<file path="src/rtl/store_formatter_pkg.sv">
// store_formatter_pkg: memory-stage opcodes, store FSM states, request payload
// and small helpers shared by the store formatter and its lane merge.
package store_formatter_pkg;

    localparam int unsigned OP_W   = 6;
    localparam int unsigned WORD_W = 32;
    localparam int unsigned BE_W   = 4;
    localparam int unsigned LANE_W = 2;

    // Load opcodes used by the sign/zero-extension path.
    localparam logic [OP_W-1:0] OP_LB  = 6'b100000;
    localparam logic [OP_W-1:0] OP_LH  = 6'b100001;
    localparam logic [OP_W-1:0] OP_LW  = 6'b100011;
    localparam logic [OP_W-1:0] OP_LBU = 6'b100100;
    localparam logic [OP_W-1:0] OP_LHU = 6'b100101;

    // Store opcodes handled by the store formatter.
    localparam logic [OP_W-1:0] OP_SB  = 6'b101000;
    localparam logic [OP_W-1:0] OP_SH  = 6'b101001;
    localparam logic [OP_W-1:0] OP_SW  = 6'b101011;

    typedef enum logic [1:0] {
        IDLE   = 2'd0,
        RD     = 2'd1,
        WR     = 2'd2,
        REJECT = 2'd3
    } state_t;

    // Store request as latched on acceptance.
    typedef struct packed {
        logic [OP_W-1:0]   op;
        logic [LANE_W-1:0] lane;
        logic [WORD_W-1:0] data;
    } store_req_t;

    // True for any load opcode of the memory stage.
    function automatic logic is_load(input logic [OP_W-1:0] op);
        return (op == OP_LB) || (op == OP_LH) || (op == OP_LW) ||
               (op == OP_LBU) || (op == OP_LHU);
    endfunction

    // True for a known store whose address is naturally aligned.
    function automatic logic store_aligned(input logic [OP_W-1:0] op,
                                           input logic [LANE_W-1:0] lane);
        case (op)
            OP_SB:   return 1'b1;
            OP_SH:   return ~lane[0];
            OP_SW:   return lane == 2'b00;
            default: return 1'b0;
        endcase
    endfunction

    // Store data copied into every lane it may land in.
    function automatic logic [WORD_W-1:0] store_replicate(input logic [OP_W-1:0] op,
                                                          input logic [WORD_W-1:0] data);
        case (op)
            OP_SB:   return {4{data[7:0]}};
            OP_SH:   return {2{data[15:0]}};
            default: return data;
        endcase
    endfunction

endpackage

</file>
<file path="src/rtl/store_lane_merge.sv">
// store_lane_merge: drops store data into its lane of an existing word and
// produces the matching byte enables (all ones for read-modify-write use).
module store_lane_merge
    import store_formatter_pkg::*;
(
    input  logic              rmw,
    input  logic [WORD_W-1:0] old_word,
    input  logic [WORD_W-1:0] st_data,
    input  logic [OP_W-1:0]   op,
    input  logic [LANE_W-1:0] lane,
    output logic [WORD_W-1:0] merged,
    output logic [BE_W-1:0]   be
);

    // Lane replacement and byte-enable generation.
    always_comb begin
        merged = old_word;
        be     = '0;
        case (op)
            OP_SB: begin
                merged[{lane, 3'b000} +: 8] = st_data[7:0];
                be = BE_W'(4'b0001 << lane);
            end
            OP_SH: begin
                merged[{lane[1], 4'b0000} +: 16] = st_data[15:0];
                be = lane[1] ? 4'b1100 : 4'b0011;
            end
            OP_SW: begin
                merged = st_data;
                be     = 4'b1111;
            end
            default: begin
                merged = old_word;
                be     = '0;
            end
        endcase
        if (rmw) begin
            be = 4'b1111;
        end
    end

endmodule

</file>
<file path="src/rtl/store_formatter.sv">
// store_formatter: accepts one SB/SH/SW, checks alignment and writes the lane
// into word-wide memory by read-modify-write. Defining
// STORE_FORMATTER_BYTE_EN_EN switches to single byte-enabled writes (no read).
module store_formatter
    import store_formatter_pkg::*;
#(
    parameter int unsigned ADDR_W = 32,
    parameter int unsigned DATA_W = 32
) (
    input  logic              clk,
    input  logic              rst_n,
    input  logic              st_valid,
    output logic              st_ready,
    input  logic [OP_W-1:0]   instruccion,
    input  logic [ADDR_W-1:0] st_addr,
    input  logic [DATA_W-1:0] st_data,
    output logic              st_done,
    output logic              st_err,
    output logic [ADDR_W-1:0] mem_addr,
    output logic              mem_rd_en,
    input  logic [DATA_W-1:0] mem_rdata,
    output logic              mem_wr_en,
    output logic [DATA_W-1:0] mem_wdata,
    output logic [BE_W-1:0]   mem_be,
    input  logic              mem_ready
);

`ifdef STORE_FORMATTER_BYTE_EN_EN
    localparam bit RMW_MODE = 1'b0;
`else
    localparam bit RMW_MODE = 1'b1;
`endif

    state_t            state;
    store_req_t        req_q;
    logic [OP_W-1:0]   sel_op_c;
    logic [LANE_W-1:0] sel_lane_c;
    logic [WORD_W-1:0] sel_data_c;
    logic [WORD_W-1:0] old_word_c;
    logic [WORD_W-1:0] merged_c;
    logic [BE_W-1:0]   be_c;
    logic              accept_c;
    logic              aligned_c;

    // Merge operands: live request while idle, latched request afterwards.
    always_comb begin
        sel_op_c   = req_q.op;
        sel_lane_c = req_q.lane;
        sel_data_c = req_q.data;
        if (state == IDLE) begin
            sel_op_c   = instruccion;
            sel_lane_c = st_addr[1:0];
            sel_data_c = st_data;
        end
        old_word_c = (state == RD) ? mem_rdata : store_replicate(sel_op_c, sel_data_c);
    end

    assign accept_c  = st_valid && st_ready;
    assign aligned_c = store_aligned(instruccion, st_addr[1:0]);

    store_lane_merge u_merge (
        .rmw      (RMW_MODE),
        .old_word (old_word_c),
        .st_data  (sel_data_c),
        .op       (sel_op_c),
        .lane     (sel_lane_c),
        .merged   (merged_c),
        .be       (be_c)
    );

    // Store FSM with registered handshake and memory-port outputs.
    always_ff @(posedge clk) begin
        if (!rst_n) begin
            state      <= IDLE;
            req_q      <= '0;
            st_ready   <= 1'b0;
            st_done    <= 1'b0;
            st_err     <= 1'b0;
            mem_addr   <= '0;
            mem_rd_en  <= 1'b0;
            mem_wr_en  <= 1'b0;
            mem_wdata  <= '0;
            mem_be     <= '0;
        end else begin
            st_done <= 1'b0;
            st_err  <= 1'b0;
            case (state)
                IDLE: begin
                    st_ready <= 1'b1;
                    mem_be   <= '0;
                    if (accept_c) begin
                        st_ready   <= 1'b0;
                        req_q.op   <= instruccion;
                        req_q.lane <= st_addr[1:0];
                        req_q.data <= st_data;
                        mem_addr   <= {st_addr[ADDR_W-1:2], 2'b00};
                        if (!aligned_c) begin
                            state   <= REJECT;
                            st_done <= 1'b1;
                            st_err  <= 1'b1;
                        end else if (RMW_MODE && (instruccion != OP_SW)) begin
                            state     <= RD;
                            mem_rd_en <= 1'b1;
                            mem_be    <= be_c;
                        end else begin
                            state     <= WR;
                            mem_wr_en <= 1'b1;
                            mem_wdata <= merged_c;
                            mem_be    <= be_c;
                        end
                    end
                end
                RD: begin
                    if (mem_ready) begin
                        state     <= WR;
                        mem_rd_en <= 1'b0;
                        mem_wr_en <= 1'b1;
                        mem_wdata <= merged_c;
                    end
                end
                WR: begin
                    if (mem_ready) begin
                        state     <= IDLE;
                        mem_wr_en <= 1'b0;
                        mem_be    <= '0;
                        st_done   <= 1'b1;
                    end
                end
                REJECT: begin
                    state    <= IDLE;
                    st_ready <= 1'b1;
                end
                default: begin
                    state <= IDLE;
                end
            endcase
        end
    end

endmodule

</file>
<file path="config.mk">
export PLATFORM = asap7
export DESIGN_NAME = store_formatter
export DESIGN_NICKNAME = d
export VERILOG_FILES = /design/src/rtl/store_formatter_pkg.sv /design/src/rtl/store_lane_merge.sv /design/src/rtl/store_formatter.sv
export SDC_FILE = /design/constraint.sdc
export NUM_CORES = 1
export LEC_CHECK = 0
export BUFFER_PORTS_ARGS = -buffer_cell BUFx3_ASAP7_75t_R
export CAP_MARGIN = 10
export CORE_ASPECT_RATIO = 1.5
export CORE_MARGIN = 3
export CORE_UTILIZATION = 60
export CORNER = TC
export CTS_BUF_LIST = BUFx8_ASAP7_75t_R
export CTS_CLUSTER_DIAMETER = 5
export CTS_CLUSTER_SIZE = 28
export DETAILED_ROUTE_END_ITERATION = 10
export PLACE_DENSITY = 0.88
export RECOVER_POWER = 100
export REMOVE_ABC_BUFFERS = 1
export SLEW_MARGIN = 0
export SYNTH_ARGS = -nofsm -noshare
export SYNTH_HDL_FRONTEND = slang
export SYNTH_SLANG_ARGS = --single-unit
</file>
<file path="constraint.sdc">
# times in ps, capacitances in fF
create_clock -name clk -period 1080 [get_ports clk]
set_input_delay 162 -clock clk [delete_from_list [all_inputs] [get_ports clk]]
set_output_delay 162 -clock clk [all_outputs]
set_load 10 [all_outputs]
</file>
==> Word level (Yosys, flattened, before mapping) <==
Index checks and enable logic that the tools add are counted.
{ "op_classes": {"shift": 4, "n_addsub": 2, "bitwise": 1, "n_reduce_logical": 14, "muxes": 40, "eq_ne": 16} }
{ "ops": {"columns": ["cell", "count"], "rows": [
  ["$mux 32", 6],
  ["$pmux 32 s2", 2],
  ["$pmux 32 s3", 1],
  ["$bwmux 32", 2],
  ["$eq 6x6->1 const B", 6],
  ["$shift 16x7->32 const A", 1],
  ["$shift 8x7->32 const A", 1],
  ["$shiftx 16x7->32", 1],
  ["$shiftx 8x7->32", 1],
  ["$neg 5->7", 2],
  ["$mux 1", 12],
  ["$mux 2", 6],
  ["$mux 4", 3],
  ["$ne 2x2->1 const B", 5],
  ["$reduce_and 5->1", 2],
  ["$pmux 2 s4", 1],
  ["$pmux 4 s2", 1],
  ["$mux 6", 1],
  ["$ne 6x6->1 const B", 1],
  ["$pmux 1 s2", 3],
  ["$pmux 1 s3", 2],
  ["$reduce_and 2->1", 3],
  ["$reduce_and 6->1", 1],
  ["$reduce_bool 2->1", 3],
  ["other kinds (8)", 10]
]} }
{ "totals": {"out_inout_bits": 73, "word_cells": 89, "register_bits": 113} }

==> Depth between registers and ports, before layout <==
Gate-level depths: netlist (run 1).
{ "logic_depth": {"ltp_word": 11, "ltp_mapped": 11, "depth_no_buf": 7} }

==> Hierarchy <==
A second synthesis (run 1) with hierarchy kept.
{ "unflattened": {"hier_cells": 849, "hier_area_um2": 101.943} }
{ "modules_own_cells": {"columns": ["module", "area_each_um2", "seq_area_each_um2", "cells_each", "instances"], "rows": [
  ["store_formatter", 88.063, 32.951, 720, 1],
  ["store_lane_merge", 13.880, 0.000, 129, 1]
]} }

==> Worst setup path before layout (run 1) <==
Ideal clock, no wire load.
{ "synth_timing": {"path_type": "in2reg", "start": "in instruccion[3]", "end": "reg mem_wdata[21]", "n_path_buf": 2, "setup_time_ps": 20.1, "arrival_time_ps": 424.7, "t_required_ps": 1059.9, "path_slack_ps": 635.2, "path_stages": 8, "path_cell_list": "INVx1 > OR5x1 > OA33x2 > AO221x1 > BUFx6f > BUFx2 > NAND2x1 > OA211x2"} }
{ "synth_between": {"elab_chain_cells": 10, "elab_cells_between_ends": 22, "cone_classes": "eq/ne (9); mux (12); reduce/logical (1)"} }
{ "synth_lines": {"columns": ["element", "line", "rtl"], "rows": [
  ["from (decl)", "store_formatter.sv:14", "input logic [OP_W-1:0] instruccion,"],
  ["$mux 6", "store_formatter.sv:50", "if (state == IDLE) begin"],
  ["$eq 6x6->1", "store_formatter_pkg.sv:56, store_lane_merge.sv:19", null],
  ["$pmux 32 s2", "store_formatter_pkg.sv:56", "case (op)"],
  ["$mux 32", "store_formatter.sv:55", "old_word_c = (state == RD) ? mem_rdata : store_replicate(sel_op_c, sel_data_c);"],
  ["$bwmux 32 (on tied branches)", "store_lane_merge.sv:25, store_lane_merge.sv:21", null],
  ["$pmux 32 s3", "store_lane_merge.sv:19", "case (op)"],
  ["$mux 32", "store_formatter.sv:101", "end else if (RMW_MODE && (instruccion != OP_SW)) begin"],
  ["$mux 32", "store_formatter.sv:97", "if (!aligned_c) begin"],
  ["$mux 32", "store_formatter.sv:91", "if (accept_c) begin"],
  ["$pmux 32 s2", "store_formatter.sv:87", "case (state)"],
  ["to (signal assigned)", "store_formatter.sv:108", "mem_wdata <= merged_c;"],
  ["to (signal assigned)", "store_formatter.sv:118", "mem_wdata <= merged_c;"],
  ["to (decl)", "store_formatter.sv:23", "output logic [DATA_W-1:0] mem_wdata,"]
]} }
Several ways; a longest one is shown, not always the timed one. The select of a mux whose other input is x is not followed.
A chain may end at the register's enable or synchronous reset.

==> Worst setup path after layout (run 1) <==
{ "layout_timing": {"start": "reg state[0]", "end": "reg mem_wdata[4]"} }
{ "layout_between": {"elab_chain_cells": 10, "elab_cells_between_ends": 30, "cone_classes": "add/sub (2); eq/ne (8); shift (4); mux (13); reduce/logical (3)"} }
{ "layout_lines": {"columns": ["element", "line", "rtl"], "rows": [
  ["from (decl)", "store_formatter.sv:34", "state_t state;"],
  ["from (signal assigned)", "store_formatter.sv:74", "state <= IDLE;"],
  ["from (signal assigned)", "store_formatter.sv:98", "state <= REJECT;"],
  ["from (signal assigned)", "store_formatter.sv:102", "state <= RD;"],
  ["$logic_not 2->1", "store_formatter.sv:50, store_formatter.sv:87", null],
  ["$mux 2 / $mux 32 (equally long branches)", "store_formatter.sv:50", null],
  ["$neg 5->7 (tied with other cells)", "store_lane_merge.sv:25", "merged[{lane[1], 4'b0000} +: 16] = st_data[15:0];"],
  ["$shiftx 16x7->32 (tied with other cells)", "store_lane_merge.sv:25", null],
  ["$bwmux 32 (on tied branches)", "store_lane_merge.sv:25, store_lane_merge.sv:21", null],
  ["$pmux 32 s3", "store_lane_merge.sv:19", null],
  ["$mux 32", "store_formatter.sv:101", null],
  ["$mux 32", "store_formatter.sv:97", null],
  ["$mux 32", "store_formatter.sv:91", null],
  ["$pmux 32 s2", "store_formatter.sv:87", null]
]} }
Several ways; a longest one is shown, not always the timed one. The select of a mux whose other input is x is not followed.

==> results of run 1 <==
-- registers in the layout (all words and copies together) (netlist names), 2 cells and up --
signal and count:
state 2, mem_wdata 32, mem_addr 30, req_q 40
-- synthesized netlist by cell type, types with 2 or more instances --
cell type | instances | area, um2
AOI21x1 | 7 | 0.816
OAI21x1 | 6 | 0.700
OA31x2 | 2 | 0.437
OR4x1 | 5 | 0.510
OA222x2 | 3 | 0.525
NAND2x1 | 90 | 7.87
AO21x1 | 34 | 2.97
OA211x2 | 122 | 14.2
NOR2x1 | 12 | 1.05
OR3x1 | 14 | 1.22
BUFx2 | 53 | 3.86
AND3x1 | 14 | 1.22
OA33x2 | 2 | 0.292
OAI22x1 | 3 | 0.437
OA22x2 | 2 | 0.292
OR5x1 | 3 | 0.350
INVx1 | 99 | 4.33
AND4x1 | 5 | 0.510
AND2x2 | 28 | 2.45
AO221x1 | 28 | 4.08
AO222x2 | 5 | 0.875
DFFHQNx1 | 110 | 32.1
AOI221x1 | 4 | 0.816
BUFx3 | 10 | 0.875
AO32x1 | 29 | 3.38
BUFx6f | 2 | 0.292
OA21x2 | 30 | 3.06
OR2x2 | 54 | 4.72
-- power groups by stage --
stage	registers, W	logic, W	clock network (W)
detailed placement	0.000144	0.000112	0
global route	0.000139	0.000116	0.0000764
finish	0.000139	0.000112	0.0000730
global placement	0.000144	0.000110	0
floorplan	0.000144	0.0000865	0
CTS	0.000139	0.000112	0.0000731
-- metal layers --
layer	track usage	vias up
M1	-	3078
M5	0.0464	2
M3	0.183	693
M4	0.0615	126
M7	0	-
M2	0.158	4328
M6	0	0
-- critical path, delay by kind of cell, from the launching register on --
kind / cells / cell delay (ps)
buffers and inverters: 2 / 174
and+or+nand+nor: 3 / 162
AOI/OAI and AO/OA: 3 / 124
DFF: 1 / 94
-- cell type report --
class                           count  share of cell area
Tie cell                            2            0.000789
Sequential cell                   110               0.289
Clock buffer                        9              0.0142
Multi-Input combinational cell    510               0.490
Inverter                           99              0.0391
Timing Repair Buffer              181               0.133
Tap cell                          112              0.0295
Clock inverter                      7             0.00460
-- worst max-delay path by stage --
| stage | depth (start not counted) | to | slack (ps) |
|---|---|---|---|
| 2_1_floorplan | 4 | mem_addr[10]$_SDFFE_PN0P_ | 301 |
| 3_3_place_gp | 8 | mem_wdata[14]$_SDFFE_PN0P_ | 518 |
| 3_5_place_dp | 8 | mem_wdata[14]$_SDFFE_PN0P_ | 512 |
| 4_1_cts | 8 | mem_wdata[4]$_SDFFE_PN0P_ | 556 |
| 5_1_grt | 8 | mem_wdata[4]$_SDFFE_PN0P_ | 480 |
| 6_report | 8 | mem_wdata[4]$_SDFFE_PN0P_ | 504 |
-- through the flow --
| stage | instances | worst slack [ps] |
|---|---|---|
| final | 1030 | 504 |
| after global routing | 1030 | 480 |
| after global placement | 1014 | 518 |
| after floorplan | 721 | 301 |
| after detailed placement | 1014 | 512 |
| after CTS | 1030 | 556 |
-- logic make-up (layout without fill, tap and decap cells) --
logic type	count (synthesis)	count (layout)
flops	110	110
other cells	1	2
simple gates	228	228
buf+inv	165	296
compound gates	282	282
==> impl_metrics.json, run 1 <==
{
  "outcome": "finished, final reports clean",
  "finalSetupViolCount": 0,
  "reg2reg_slack_ps": 504,
  "htreeDepth": 3,
  "wl_m3_mm": 1.30,
  "seq_power_share": 0.429,
  "cp.arrival_ps": 620,
  "r2r_cells": 8,
  "synth_flop_cell": "DFFHQNx1",
  "hpwlAfterDp_mm": 2.12,
  "min_from": "mem_wdata[29]$_SDFFE_PN0P_",
  "hold-path-endpoint": "mem_wdata[29]$_SDFFE_PN0P_",
  "dpl_cell_area_um2": 110,
  "drtIter0Drc": 334,
  "cp-start-kind": "flip-flop",
  "p_sw_frac": 0.336,
  "grt_pass1_vias": 7731,
  "start_util": 0.618,
  "n_antenna_cell": 0,
  "pwr-share-comb": 0.345,
  "final_cell_mix": "122 x OA211x2, 110 x DFFHQNx1, 106 x BUFx3, 101 x INVx1, 90 x NAND2x1",
  "clockRootBuffer": "BUFx8",
  "min_period_ps": 576,
  "path_clk_slew_ps": 20,
  "rr_startpoint": "state[0]$_SDFFE_PN0P_",
  "netlist_area_um2": 95.9,
  "clock_sinks": 110,
  "port_buffers": 176,
  "drc": 0,
  "final_common_cell": "OA211x2",
  "grt_overflow_total": 0,
  "grt_setup_unrepaired": "false",
  "max_stage_delay_ps": 135,
  "powerDensity_nw_per_um2": 2920,
  "cp-end-kind": "flip-flop",
  "io_pins": 179,
  "fin_nets": 1019,
  "ir_worst_vdd_uv": 1350,
  "routedWlPerCell_um": 2.69,
  "crit_required_ps": 1124,
  "postCtsSetupBuffers": 0,
  "yosys.area_share.simple": 0.213,
  "syn_inst": 786,
  "hold_depth": 1,
  "final_cell_area_um2": 111,
  "p_switching_w": 0.000109,
  "maxCapViolCount": 0,
  "gp_congestion": 0.604,
  "grt_usage": 0.0913,
  "clock_latency_ps": 56,
  "hp-class": "reg2reg",
  "vias": 8227,
  "multiInputGateArea_um2": 54.3,
  "cp-startpoint": "state[0]$_SDFFE_PN0P_",
  "fin_crit_sh": 0.534,
  "routed-wl-m4_um": 458,
  "clock_power_share": 0.225,
  "via_per_inst": 7.99,
  "die_y_um": 21.5,
  "p_int_w": 0.000215,
  "final-seq-area_um2": 32.1,
  "drv_slew": 0,
  "drive_gt1_frac": 0.488,
  "synth_cell_types": 38,
  "die-area_um2": 351,
  "avgSynthCellArea_um2": 0.122,
  "cp_max_fo": 67,
  "synth-seq-cells": 110,
  "grt_max_degree": 107,
  "fp.dieW_um": 16.3,
  "power_w": 0.000324,
  "fin_util": 0.715,
  "yosys.area_share.xor_xnor": 0,
  "ant_nets": 0,
  "skew_ps": 3.99,
  "synth-compound-area-share": 0.353,
  "fin_setup_tns_ps": 0,
  "core_area_um2": 155,
  "cts_tree": "done",
  "wirelength_mm": 2.78,
  "cpMaxStageDelayCell": "BUFx2",
  "rr_endpoint": "mem_wdata[4]$_SDFFE_PN0P_",
  "synth_warnings": 1,
  "maxSlewHeadroom": 0.0996,
  "cts_buffer_depth": 2,
  "rows": 56,
  "first_pass_iters": 4,
  "crit_type": "reg2reg",
  "path_cells": "NAND2x1 > BUFx2 > NOR2x1 > AO32x1 > OR4x1 > INVx1 > AO21x1 > OA211x2",
  "grt_pass1_wl_mm": 4.12,
  "clock.fmax_mhz": 1740,
  "ys_async_sr_fraction": 0,
  "n_fill_cell": 880,
  "drt-m2-wl_um": 795,
  "numCtsBuffers": 9,
  "hold_ws_ps": 62.1,
  "cts_resized": 0,
  "synthAdderAreaFrac": 0,
  "syn2layout_area_growth_pct": 15.6,
  "p_leak_nw": 103,
  "ys_seq_area_frac": 0.334,
  "final_hold_viol_count": 0,
  "cts_hold_buf": 0,
  "synth_comb_area_leader": "compound AO/OA/AOI/OAI gates",
  "worst_pin_slew_ps": 288
}
Note: power is estimated with default switching activity, not from simulation.
==> run 2, diff against run 1 <==
- CORE_UTILIZATION: 60 -> 51
- PLACE_DENSITY: 0.88 -> 0.8
- clock period: 1080 -> 490 ps (I/O delays scaled with it)
==> run 2 against run 1 <==
Net effect: flip-flop and latch count did not move; utilization fell by 10 points; non-clock buffer count rose by 8; combinational power rose by 120%; first-iteration DRC count fell by 4.5%; worst setup slack got worse by 450 ps; count of clock-buffer cells in the layout did not move; via count fell by 1.6%; critical endpoint is now mem_wdata[25]$_SDFFE_PN0P_; largest cell class unchanged.
==> impl_metrics.json, run 2 (synthesis gave the netlist of run 1 again) <==
{
  "n_antenna_cell": 0,
  "grt_usage": 0.0829,
  "io_pins": 179,
  "path_cells": "AND2x2 > AND5x1 > OA22x2 > BUFx3 > AO32x1 > OR2x2 > OA211x2 > OA211x2",
  "die-area_um2": 392,
  "path_clk_slew_ps": 22,
  "worst_pin_slew_ps": 293,
  "hold_depth": 2,
  "clockRootBuffer": "BUFx8",
  "fin_crit_sh": 0.895,
  "n_fill_cell": 1056,
  "drtIter0Drc": 319,
  "crit_type": "reg2reg",
  "p_leak_nw": 105,
  "min_from": "st_data[5]",
  "cts_buffer_depth": 2,
  "clock_sinks": 110,
  "crit_required_ps": 542,
  "grt_max_degree": 72,
  "hold_ws_ps": 44.9,
  "regMostFlops": "req_q",
  "cp.arrival_ps": 490,
  "cts_hold_buf": 0,
  "cts_resized": 0,
  "numCtsBuffers": 9,
  "cp_max_fo": 35,
  "routedWlPerCell_um": 2.66,
  "r2r_cells": 8,
  "finalSetupViolCount": 0,
  "hold-path-endpoint": "req_q[5]$_SDFFE_PN0P_",
  "via_per_inst": 7.72,
  "cp_num_buf_inv": 1,
  "cp-end-kind": "flip-flop",
  "port_buffers": 176,
  "skew_ps": 4.51,
  "rows": 61,
  "final_hold_viol_count": 0,
  "maxSlewHeadroom": 0.0855,
  "drc": 0,
  "clock_latency_ps": 58,
  "drive_gt1_frac": 0.492,
  "min_period_ps": 439,
  "cts_tree": "done",
  "fp.dieW_um": 17.2,
  "hpwlAfterDp_mm": 2.16,
  "grt_setup_unrepaired": "false",
  "instances_no_fill": 1048,
  "powerDensity_nw_per_um2": 6380,
  "cpMaxStageDelayCell": "DFFHQNx1",
  "cp-start-kind": "flip-flop",
  "largest_register_ffs": 40,
  "ir_worst_vdd_uv": 3870,
  "drv_slew": 0,
  "final_cell_mix": "122 x OA211x2, 111 x BUFx3, 110 x DFFHQNx1, 101 x INVx1, 90 x NAND2x1",
  "grt_overflow_total": 0,
  "htreeDepth": 3,
  "max_stage_delay_ps": 69,
  "rr_endpoint": "mem_wdata[25]$_SDFFE_PN0P_",
  "die_y_um": 22.8,
  "ant_nets": 0,
  "maxCapViolCount": 0,
  "rr_startpoint": "state[1]$_SDFFE_PN0P_",
  "postCtsSetupBuffers": 0,
  "start_util": 0.523,
  "dp_cells": 1032,
  "syn2layout_area_growth_pct": 16.7,
  "core_area_um2": 183,
  "first_pass_iters": 4,
  "final_common_cell": "OA211x2",
  "clock.fmax_mhz": 2280,
  "crit_top_cell": "OA211x2",
  "path_delay_family": "simple AND/OR/NAND/NOR gates",
  "vias": 8095,
  "hp-class": "in2reg",
  "gp_congestion": 0.599,
  "grt_pass1_vias": 7423,
  "wirelength_mm": 2.79,
  "grt_pass1_wl_mm": 4.11,
  "fin_nets": 1027,
  "reg2reg_slack_ps": 51,
  "largestRegisters": "req_q x40, mem_wdata x32, mem_addr x30",
  "fin_setup_tns_ps": 0,
  "outcome": "finished, final reports clean"
}
==> run 2: final cells by class <==
class	instances	area, um2	area share
Clock buffer	9	1.57	0.0141
Tie cell	2	0.0875	0.000781
Timing Repair Buffer	189	15.5	0.139
Inverter	99	4.33	0.0387
Multi-Input combinational cell	510	54.3	0.485
Sequential cell	110	32.1	0.287
Clock inverter	7	0.510	0.00456
Tap cell	122	3.56	0.0318
==> run 2: worst max-delay path by stage <==
stage | slack, ps | end | start | cells past startpoint
finish | 51 | mem_wdata[25]$_SDFFE_PN0P_ | state[1]$_SDFFE_PN0P_ | 8
global route | 42 | req_q[20]$_SDFFE_PN0P_ | state[1]$_SDFFE_PN0P_ | 6
CTS | 82 | mem_wdata[24]$_SDFFE_PN0P_ | state[1]$_SDFFE_PN0P_ | 9
detailed placement | 69 | mem_wdata[7]$_SDFFE_PN0P_ | instruccion[0] | 8
global placement | 76 | mem_wdata[3]$_SDFFE_PN0P_ | instruccion[0] | 8
floorplan | -289 | mem_addr[10]$_SDFFE_PN0P_ | state[1]$_SDFFE_PN0P_ | 4
==> run 2: per-stage QoR <==
step                      utilization  setup slack (ps)  power, W  instance area [um2]
after floorplan                     -              -289  0.000508                 90.8
after global placement          0.606              76.0  0.000563                  111
after detailed placement        0.606              68.6  0.000564                  111
after CTS                       0.617              82.0  0.000719                  113
after global routing            0.611              41.7  0.000734                  112
final                           0.611              51.3  0.000714                  112
==> run 2: power breakdown <==
group          switching [W]  total, W  internal [W]
Combinational       0.000135  0.000245      0.000111
Clock              0.0000942  0.000163     0.0000685
Sequential         0.0000118  0.000306      0.000294
Total               0.000241  0.000714      0.000473
==> run 2: layer usage <==
layer  vias up  wire, um  GRT usage
M2        4277       809      0.143
M6           0         0          0
M1        3094         -          -
M5           0       198     0.0375
M3         598      1310      0.166
M7           -         0          0
M4         126       471     0.0611
==> run 3, diff against run 2 <==
- CELL_PAD_IN_SITES_DETAIL_PLACEMENT: not set -> 1
- CELL_PAD_IN_SITES_GLOBAL_PLACEMENT: not set -> 1
- CORE_UTILIZATION: 51 -> 39
- PLACE_DENSITY: 0.8 -> not set
- PLACE_DENSITY_LB_ADDON: not set -> 0.1
==> run 3 against run 2 <==
Net effect: clock skew increased by 0.45 ps; clock power increased by 4%; sequential power about the same; cell count increased by 1.8%; power increased by 1.2%; critical path depth unchanged; first-iteration DRC count decreased by 35%; global-route usage decreased by 0.59 points; worst setup slack got worse by 11 ps; combinational power about the same; sequential share of layout area decreased by 0.17 points; die area increased by 21%; critical path type unchanged.
==> impl_metrics.json, run 3 (synthesis gave the netlist of run 1 again) <==
{
  "cp-start-kind": "flip-flop",
  "final_hold_viol_count": 0,
  "clockRootBuffer": "BUFx8",
  "crit_required_ps": 535,
  "die_y_um": 25.2,
  "worst_pin_slew_ps": 254,
  "largest_register_ffs": 40,
  "via_per_inst": 7.61,
  "regMostFlops": "req_q",
  "n_antenna_cell": 0,
  "largestRegisters": "req_q x40, mem_wdata x32, mem_addr x30",
  "htreeDepth": 3,
  "dpl_worst_slack_ps": 51.6,
  "power_w": 0.000723,
  "cts_resized": 0,
  "min_from": "st_data[0]",
  "clock_latency_ps": 59,
  "ir_worst_vdd_uv": 1600,
  "start_util": 0.398,
  "first_pass_iters": 4,
  "final_cell_mix": "122 x OA211x2, 113 x BUFx3, 110 x DFFHQNx1, 99 x INVx1, 90 x NAND2x1",
  "fin_nets": 1028,
  "instances_no_fill": 1067,
  "grt_usage": 0.0770,
  "cp.arrival_ps": 495,
  "maxSlewHeadroom": 0.206,
  "fin_crit_sh": 0.918,
  "dpl_cell_area_um2": 112,
  "drc": 0,
  "hold_depth": 2,
  "fp.dieW_um": 18.8,
  "wirelength_mm": 3.11,
  "cts_hold_buf": 0,
  "syn2layout_area_growth_pct": 17.4,
  "routedWlPerCell_um": 2.91,
  "final_cell_area_um2": 113,
  "drive_gt1_frac": 0.495,
  "p_leak_nw": 105,
  "hold-path-endpoint": "req_q[0]$_SDFFE_PN0P_",
  "hp-class": "in2reg",
  "grt_overflow_total": 0,
  "drtIter0Drc": 208,
  "cp-end-kind": "flip-flop",
  "hpwlAfterDp_mm": 2.47,
  "drv_slew": 0,
  "grt_pass1_wl_mm": 4.57,
  "finalWorstSetupSlack_ps": 40.1,
  "cts_buffer_depth": 2,
  "final_common_cell": "OA211x2",
  "path_clk_slew_ps": 22,
  "crit_type": "reg2reg",
  "reg2reg_slack_ps": 40,
  "vias": 8117,
  "outcome": "finished, final reports clean",
  "dp_cells": 1051,
  "grt_max_degree": 79,
  "rows": 70,
  "core_area_um2": 241,
  "rr_startpoint": "state[0]$_SDFFE_PN0P_",
  "die-area_um2": 474,
  "finalSetupViolCount": 0,
  "port_buffers": 176,
  "grt_setup_unrepaired": "false",
  "cts_tree": "done",
  "r2r_cells": 8,
  "n_fill_cell": 1705,
  "clock.fmax_mhz": 2220,
  "skew_ps": 4.96,
  "grt_pass1_vias": 7895,
  "maxCapViolCount": 0,
  "rr_endpoint": "mem_wdata[14]$_SDFFE_PN0P_",
  "numCtsBuffers": 9,
  "min_period_ps": 450,
  "postCtsSetupBuffers": 0,
  "gp_congestion": 0.578,
  "cp_max_fo": 35,
  "ant_nets": 0,
  "io_pins": 179,
  "powerDensity_nw_per_um2": 6420,
  "clock_sinks": 110
}
run 3: cell types whose count changed in the layout (fill, tap and decap cells not counted), sizes merged:
cell / change
BUF: +2
INV: -1
run 3: per-layer routing:
metal,up-vias,part of all wire,wire (um),GRT usage
M7,-,0,0,0
M1,3096,-,-,-
M5,0,0.053,165,0.0325
M6,0,0,0,0
M2,4437,0.33,1030,0.144
M3,484,0.45,1420,0.148
M4,100,0.16,494,0.0544
run 3: layout make-up:
| class | count | area (um2) | share of cell area |
|---|---|---|---|
| Multi-Input combinational cell | 510 | 54.3 | 0.482 |
| Timing Repair Buffer | 190 | 15.6 | 0.138 |
| Clock inverter | 6 | 0.437 | 0.00388 |
| Inverter | 99 | 4.33 | 0.0385 |
| Tie cell | 2 | 0.0875 | 0.000777 |
| Sequential cell | 110 | 32.1 | 0.285 |
| Clock buffer | 10 | 1.75 | 0.0155 |
| Tap cell | 140 | 4.08 | 0.0363 |
run 3: metrics by stage:
step           hold slack, ps  utilization  TNS (ps)
2_1_floorplan            58.9            -    -22549
3_3_place_gp             61.8        0.463         0
3_5_place_dp             61.8        0.463         0
4_1_cts                  42.5        0.472         0
5_1_grt                  39.8        0.467         0
6_report                 43.9        0.467         0
run 3: worst max-delay path, cell delays in order (launching register included):
cell	delay (ps)
DFFHQNx1	73
AND2x2	77
AND5x1	69
OA22x2	65
BUFx3	44
AND2x2	31
AO221x1	30
AO21x1	16
OA211x2	26
run 3: power breakdown:
part / leakage [nW] / switching [W] / total [W] / internal (W)
combinational: 77.9 / 0.000137 / 0.000248 / 0.000111
clock: 2.85 / 0.0000946 / 0.000169 / 0.0000743
sequential: 24.4 / 0.0000120 / 0.000306 / 0.000294
run 3: how the worst max path moves through the flow:
stage                           from                         end  slack, ps
6_report       state[0]$_SDFFE_PN0P_  mem_wdata[14]$_SDFFE_PN0P_         40
5_1_grt        state[0]$_SDFFE_PN0P_  mem_wdata[14]$_SDFFE_PN0P_         27
3_3_place_gp          instruccion[0]  mem_wdata[18]$_SDFFE_PN0P_         61
4_1_cts        state[0]$_SDFFE_PN0P_   mem_wdata[1]$_SDFFE_PN0P_         51
3_5_place_dp   state[0]$_SDFFE_PN0P_   mem_wdata[1]$_SDFFE_PN0P_         52
2_1_floorplan  state[1]$_SDFFE_PN0P_   mem_addr[10]$_SDFFE_PN0P_       -289
